File: config.mk
export PLATFORM = asap7
export DESIGN_NAME = charge_scheduler
export DESIGN_NICKNAME = d
export VERILOG_FILES = /design/src/rtl/charge_scheduler.sv
export SDC_FILE = /design/constraint.sdc
export NUM_CORES = 1
export LEC_CHECK = 0
export BUFFER_PORTS_ARGS = -buffer_cell BUFx2_ASAP7_75t_R
export CORE_MARGIN = 2
export CORE_UTILIZATION = 54
export CORNER = WC
export CTS_BUF_LIST = BUFx4_ASAP7_75t_R BUFx8_ASAP7_75t_R
export CTS_CLUSTER_SIZE = 10
export DETAILED_ROUTE_END_ITERATION = 8
export HOLD_SLACK_MARGIN = 10.0
export PLACE_DENSITY = 0.79
export SLEW_MARGIN = 20
export SYNTH_ARGS = -nofsm -noshare
export SYNTH_HDL_FRONTEND = slang
export SYNTH_SLANG_ARGS = --single-unit
File: constraint.sdc
# times in ps, capacitances in fF
create_clock -name clk -period 620 [get_ports clk]
set_input_delay 124 -clock clk [delete_from_list [all_inputs] [get_ports clk]]
set_output_delay 124 -clock clk [all_outputs]
set_load 5 [all_outputs]
File: src/rtl/charge_scheduler.sv
// Coin-operated charger scheduler: accumulates credit in timer periods and
// launches a period timer once per credit unit until credit is spent.
module charge_scheduler #(
   parameter int unsigned MAX_CREDIT     = 99,
   parameter int unsigned LAUNCH_TIMEOUT = 4
) (
   input  logic       clk,
   input  logic       reset,
   input  logic       coin_1,
   input  logic       coin_5,
   input  logic       confirm,
   input  logic       cancel,
   input  logic       timer_timing,
   output logic       timer_start,
   output logic       timer_clear,
   output logic       charging,
   output logic [6:0] remaining,
   output logic       fault
);

   localparam int unsigned CNT_W = (LAUNCH_TIMEOUT > 1) ? $clog2(LAUNCH_TIMEOUT) : 1;
   localparam logic [CNT_W-1:0] CNT_LAST = CNT_W'(LAUNCH_TIMEOUT - 1);
   localparam logic [6:0] MAX_C = 7'(MAX_CREDIT);

   typedef enum logic [2:0] {
      IDLE,
      CREDIT,
      START,
      WAIT_RISE,
      RUN,
      FAULT
   } state_e;

   state_e           state_q, state_d;
   logic [6:0]       credit_q, credit_d;
   logic [CNT_W-1:0] launchCnt_q, launchCnt_d;
   logic             timing_q;
   logic             clear_q, clear_d;

   logic             periodEnd;
   logic [3:0]       coinSum;
   logic [8:0]       creditSum;
   logic [6:0]       creditNext;

   // Period end is the falling edge of the timer busy flag seen while running.
   assign periodEnd = (state_q == RUN) && timing_q && !timer_timing;

   // Coins and the period-end decrement are netted before saturation, so a
   // coin landing on the same edge as a period end is never lost.
   always_comb begin
      coinSum   = {3'b000, coin_1} + (coin_5 ? 4'd5 : 4'd0);
      creditSum = {2'b00, credit_q} + {5'b00000, coinSum};
      if (periodEnd && (creditSum != 9'd0)) begin
         creditSum = creditSum - 9'd1;
      end
      creditNext = (creditSum > {2'b00, MAX_C}) ? MAX_C : creditSum[6:0];
   end

   always_comb begin
      state_d     = state_q;
      credit_d    = credit_q;
      launchCnt_d = launchCnt_q;
      clear_d     = 1'b0;
      case (state_q)
         IDLE: begin
            credit_d = creditNext;
            if (creditNext != 7'd0) begin
               state_d = CREDIT;
            end
         end
         CREDIT: begin
            if (cancel) begin
               credit_d = 7'd0;
               state_d  = IDLE;
            end else begin
               credit_d = creditNext;
               if (confirm) begin
                  state_d = START;
               end
            end
         end
         START: begin
            if (cancel) begin
               credit_d = 7'd0;
               clear_d  = 1'b1;
               state_d  = IDLE;
            end else begin
               credit_d    = creditNext;
               launchCnt_d = '0;
               state_d     = WAIT_RISE;
            end
         end
         // Cancel is checked first so it beats a same-cycle launch timeout.
         WAIT_RISE: begin
            if (cancel) begin
               credit_d = 7'd0;
               clear_d  = 1'b1;
               state_d  = IDLE;
            end else begin
               credit_d = creditNext;
               if (timer_timing) begin
                  state_d = RUN;
               end else if (launchCnt_q == CNT_LAST) begin
                  state_d = FAULT;
               end else begin
                  launchCnt_d = launchCnt_q + CNT_W'(1);
               end
            end
         end
         RUN: begin
            if (cancel) begin
               credit_d = 7'd0;
               clear_d  = 1'b1;
               state_d  = IDLE;
            end else begin
               credit_d = creditNext;
               if (periodEnd) begin
                  state_d = (creditNext == 7'd0) ? IDLE : START;
               end
            end
         end
         FAULT: begin
            state_d = FAULT;
         end
         default: begin
            state_d = IDLE;
         end
      endcase
   end

   // timer_clear is registered so it can never coincide with timer_start:
   // whenever it is high the state has already returned to IDLE.
   always_ff @(posedge clk) begin
      if (reset) begin
         state_q     <= IDLE;
         credit_q    <= 7'd0;
         launchCnt_q <= '0;
         timing_q    <= 1'b0;
         clear_q     <= 1'b1;
      end else begin
         state_q     <= state_d;
         credit_q    <= credit_d;
         launchCnt_q <= launchCnt_d;
         timing_q    <= timer_timing;
         clear_q     <= clear_d;
      end
   end

   assign timer_start = (state_q == START);
   assign charging    = (state_q == START) || (state_q == WAIT_RISE) || (state_q == RUN);
   assign fault       = (state_q == FAULT);
   assign remaining   = credit_q;
   assign timer_clear = clear_q;

endmodule
==> flow_metrics.tcl, run 1 <==
set metrics [dict create \
    status "finished clean" \
    synth_area_leaders "DFFHQNx1, AO21x1, AND2x2" \
    dp_slack_ps -38.9 \
    grt_usage_pct 5.56 \
    hp-class "in -> reg" \
    clockBufferDepth 2 \
    setup_violations 0 \
    fmax_mhz 1690 \
    grt_pass1_wl_um 742 \
    die_height_um 10.0 \
    remaining_drc_errors 0 \
    crit_path_cell_trace "FAx1 -> BUFx3 -> AO21x1 -> AOI21x1 -> BUFx6f -> BUFx3 -> AOI21x1 -> AND2x2 -> OR4x1 -> OR4x1 -> AO33x2" \
    cts_root_buf "BUFx4" \
    via_per_inst 6.75 \
    multi_input_area_um2 13.7 \
    grt_overflow 0 \
    hpwl_um 369 \
    syn_area_per_cell_um2 0.116 \
    critPathTopFamily "compound AO/OA/AOI/OAI gates" \
    synth_most_common_cell "INVx1" \
    slew_headroom_pct 65.7 \
    period_needed_ps 591 \
    ys_seq_area_share_pct 20.9 \
    cts_tree "built" \
    setup-tns-final_ps 0 \
    wl_um 439 \
    critPathMaxStageDelay_ps 99 \
    timing.final.ws_setup_ps 29.1 \
    area_delta_synth_final_pct 26.9 \
    cp_num_buf_inv 3 \
    regArea_um2 4.08 \
    io_buffers 17 \
    dieWidth_um 10.0 \
    max_cap_viol_count 0 \
    synth_top_area_share_pct 20.9 \
    p_leak_nw 330 \
    ios 18 \
    worst-slew-pin-transition_ps 110 \
    vias 1708 \
    synth_area_um2 19.5 \
    initial_utilization_pct 58.0 \
    clkSinkCount 14 \
    fp-row-count 21 \
    rsz0062_at_grt "no" \
    ir_worst_vdd_mv 1.24 \
    ys_types 39 \
    skew_ps 3.03 \
    required_ps 687 \
    post_cts_resized 0 \
    synth_common_cells "INVx1, DFFHQNx1, AO21x1" \
    synth_nets 176 \
    grt_start_max_net_pins 11 \
    fin_nets 220 \
    yosysWarningCount 1 \
    htree_num_levels 1 \
    wire_per_inst_um 1.74 \
    clk_pin_slew_worst_paths_ps 29 \
    powerDensity_nw_per_um2 4020 \
    cts_hold_buf 0 \
    ys_ff_latch 14 \
    dr.pass1.iters 4 \
    layout-drive-gt1-share_pct 44.5 \
    place.gp.congestion 0.533 \
    postSynthCellCount 168 \
    drt-initial-drc-count 33 \
    insertion_delay_ps 72 \
    post-cts-setup-buffers 0 \
    drv_slew 0 \
    fin_crit_sh_pct 95.3 \
    antenna_left 0 \
    numCtsBuffers 3 \
    end_kind "flip-flop" \
    diodes 0 \
    arrival_ps 658 \
    coreArea_um2 33.7 \
    cp-start-kind "flip-flop" \
    fillers 178 \
    grt_pass1_vias 1612 \
    async_reset_ff_share_pct 0 \
    worst_path_max_delay_cell "DFFHQNx1" \
    synthFlopType "DFFHQNx1" \
    dieArea_um2 100 \
    critPathKind "reg -> reg" \
    hold_viol_final 0 \
    yosysTopAreaCell "DFFHQNx1" \
    crit_fanout 5 \
]
## routing by layer
layer,vias to the layer above,wire length [µm],track usage [%]
M1,681,-,-
M2,895,158,12.5
M3,116,218,11.4
M4,14,50,1.74
M5,2,11,1.12
M6,0,0,0
M7,-,0,0
## where the power goes
group	switching (mW)	internal (mW)	leakage [nW]	total [mW]
Combinational	0.0266	0.0262	284	0.0530
Clock	0.00730	0.0110	8.25	0.0183
Sequential	0.00327	0.0250	37.7	0.0283
Total	0.0371	0.0622	330	0.0997
## metrics by stage
| stage | util (%) | power [mW] | hold slack, ps | area (µm²) | cells |
|---|---|---|---|---|---|
| after detailed placement | 72.2 | 0.0817 | 115 | 24.3 | 249 |
| after global routing | 73.6 | 0.103 | 90.7 | 24.8 | 253 |
| final | 73.6 | 0.0997 | 91.3 | 24.8 | 253 |
| after floorplan | - | 0.0696 | 109 | 20.0 | 168 |
| after CTS | 73.6 | 0.0997 | 91.0 | 24.8 | 253 |
| after global placement | 72.2 | 0.0808 | 113 | 24.3 | 249 |
## area by class of cell
type / count / area share, %
Sequential cell: 14 / 16.5
Inverter: 21 / 5.65
Timing Repair Buffer: 48 / 15.5
Clock buffer: 4 / 1.94
Multi-Input combinational cell: 124 / 55.5
Tap cell: 42 / 4.94
## cell usage in the layout, fill, tap and decap left out, types with 5 or more instances in the layout
master and count:
AND3x1 5, DFFHQNx1 14, OR2x2 5, OAI21x1 5, OA21x2 5, BUFx2 40, INVx1 16, NOR2x1 7
AOI21x1 8, AND4x1 6, AND2x2 12, OR4x1 5, OR3x1 8, NAND2x1 10, AO21x1 13
## path summary, 6_finish.rpt
path,startpoint,endpoint,cells after the start,slack [ps]
worst max-delay path,remaining[0],state_q[1],11,29
worst min-delay path,timer_timing,timing_q,2,91
worst max register to register,remaining[0],state_q[1],11,29
worst min register to register,launchCnt_q[1],state_q[2],2,116
## worst reg2reg max path: stages, from the launching register on
cell and delay (ps):
DFFHQNx1 99, FAx1 49, BUFx3 47, AO21x1 49, AOI21x1 37, BUFx6f 37, BUFx3 28, AOI21x1 20
AND2x2 38, OR4x1 62, OR4x1 59, AO33x2 61
## flip-flops by register name, summed over array words and instances, names as in the netlist
| signal | cells |
|---|---|
| timing_q | 1 |
| remaining | 7 |
| state_q | 3 |
| launchCnt_q | 2 |
| timer_clear | 1 |
## cells by family (layout without fill, tap and decap cells)
family | count (synthesis) | in the layout | share of synthesized area [%]
simple gates | 67 | 67 | 32.5
compound gates | 48 | 48 | 30.3
buf+inv | 30 | 73 | 8.73
flops | 14 | 14 | 20.9
xor+xnor | 7 | 7 | 5.82
fa+ha+maj | 2 | 2 | 1.72
Power figures use the tool's default switching activity.
==> run 2, diff against run 1 <==
- RECOVER_POWER: unset -> 25
==> flow_metrics.tcl, run 2 (synthesis gave the netlist of run 1 again) <==
set metrics [dict create \
    cp_num_buf_inv 3 \
    io_buffers 17 \
    cts_root_buf "BUFx4" \
    insertion_delay_ps 72 \
    end_kind "flip-flop" \
    use_m4_pct 1.74 \
    layout.cells.most_common "BUFx2" \
    drt-initial-drc-count 33 \
    clk_pin_slew_worst_paths_ps 29 \
    largest_reg_flops 7 \
    drv_slew 0 \
    grt_pass1_vias 1612 \
    switching_power_mw 0.0371 \
    post-cts-setup-buffers 0 \
    grt-busiest-layer "M2" \
    p_seq_share_pct 28.4 \
    area_delta_synth_final_pct 26.8 \
    setup-tns-final_ps 0 \
    slew_headroom_pct 65.7 \
    hpwl_um 369 \
    remaining_drc_errors 0 \
    initial_utilization_pct 58.0 \
    clockBufferDepth 2 \
    fp-row-count 21 \
    max_cap_viol_count 0 \
    diodes 0 \
    dr.pass1.iters 4 \
    wire_per_inst_um 1.74 \
    hp-class "in -> reg" \
    clkSinkCount 14 \
    fin_nets 220 \
    reg2regPathDepth 11 \
    final_cell_area_um2 24.8 \
    final_cell_mix "BUFx2, INVx1, DFFHQNx1" \
    worst-slew-pin-transition_ps 110 \
    die_height_um 10.0 \
    grt_start_max_net_pins 11 \
    p_leak_nw 329 \
    p_sw_share_pct 37.2 \
    crit_cells 11 \
    fillers 178 \
    pwr-share-comb_pct 53.2 \
    intPower_mw 0.0622 \
    htree_num_levels 1 \
    regToRegSetupSlack_ps 29 \
    ios 18 \
    use_m2_pct 12.5 \
    crit_fanout 5 \
    fin_crit_sh_pct 95.3 \
    vias 1708 \
    grt_overflow 0 \
    dieArea_um2 100 \
    critPathTopFamily "compound AO/OA/AOI/OAI gates" \
    skew_ps 3.03 \
    grtUsagem3_pct 11.4 \
    required_ps 687 \
    grt_pass1_wl_um 742 \
    reg2reg_from "remaining[0]" \
    r2r-end "state_q[1]" \
    setup_violations 0 \
    numCtsBuffers 3 \
    endpoint "state_q[1]" \
    via_per_inst 6.75 \
    powerDensity_nw_per_um2 4020 \
    ir_worst_vdd_mv 1.24 \
    layout-drive-gt1-share_pct 44.1 \
    post_cts_resized 0 \
    pwr-share-clk_pct 18.4 \
    grt_usage_pct 5.56 \
    cts_hold_buf 0 \
    fmax_mhz 1690 \
    place.gp.congestion 0.533 \
    status "finished clean" \
    critPathMaxStageDelay_ps 99 \
    crit_start "remaining[0]" \
    crit_path_cell_trace "FAx1 -> BUFx3 -> AO21x1 -> AOI21x1 -> BUFx6f -> BUFx3 -> AOI21x1 -> AND2x2 -> OR4x1 -> OR4x1 -> AO33x2" \
    antenna_left 0 \
    dieWidth_um 10.0 \
    period_needed_ps 591 \
    hold_viol_final 0 \
    cp-start-kind "flip-flop" \
    placed_area_um2 24.3 \
    wl_um 439 \
    arrival_ps 658 \
    rsz0062_at_grt "no" \
    coreArea_um2 33.7 \
    critPathKind "reg -> reg" \
    worst_path_max_delay_cell "DFFHQNx1" \
    cts_tree "built" \
]
==> run 2: power groups by stage <==
stage	logic, mW	registers (mW)	clock network (mW)
CTS	0.0528	0.0283	0.0186
global placement	0.0518	0.0290	0
global route	0.0551	0.0285	0.0194
finish	0.0530	0.0283	0.0183
detailed placement	0.0526	0.0291	0
floorplan	0.0416	0.0280	0
==> run 2: layout make-up <==
cell class	count	area, µm²	area share (%)
flip-flops and latches	14	4.08	16.5
inverters	21	1.39	5.59
multi-input cells	124	13.7	55.5
repair buffers	48	3.85	15.5
well taps	42	1.22	4.94
clock buffers	4	0.481	1.94
==> run 2: how the worst min path moves through the flow <==
stage	start	to	slack, ps	cells past startpoint
after floorplan	launchCnt_q[1]	state_q[2]	109	2
after global placement	launchCnt_q[1]	state_q[2]	113	2
after detailed placement	launchCnt_q[1]	state_q[2]	115	2
after CTS	timer_timing	timing_q	91	2
after global routing	timer_timing	timing_q	91	2
final	timer_timing	timing_q	91	2
==> run 2: layer usage <==
metal  wire, µm  vias to the layer above
M1            -                      681
M2          158                      895
M3          218                      116
M4           50                       14
M5           11                        2
M6            0                        0
M7            0                        -
==> run 2: per-stage QoR <==
step | util [%] | worst slack (ps) | power, mW | hold WS [ps] | std cells
6_report | 73.5 | 29.1 | 0.0997 | 91.3 | 253
5_1_grt | 73.5 | 6.55 | 0.103 | 90.7 | 253
4_1_cts | 73.6 | 32.7 | 0.0997 | 91.0 | 253
3_5_place_dp | 72.2 | -38.9 | 0.0817 | 115 | 249
3_3_place_gp | 72.2 | -29.9 | 0.0808 | 113 | 249
2_1_floorplan | - | -34.1 | 0.0696 | 109 | 168
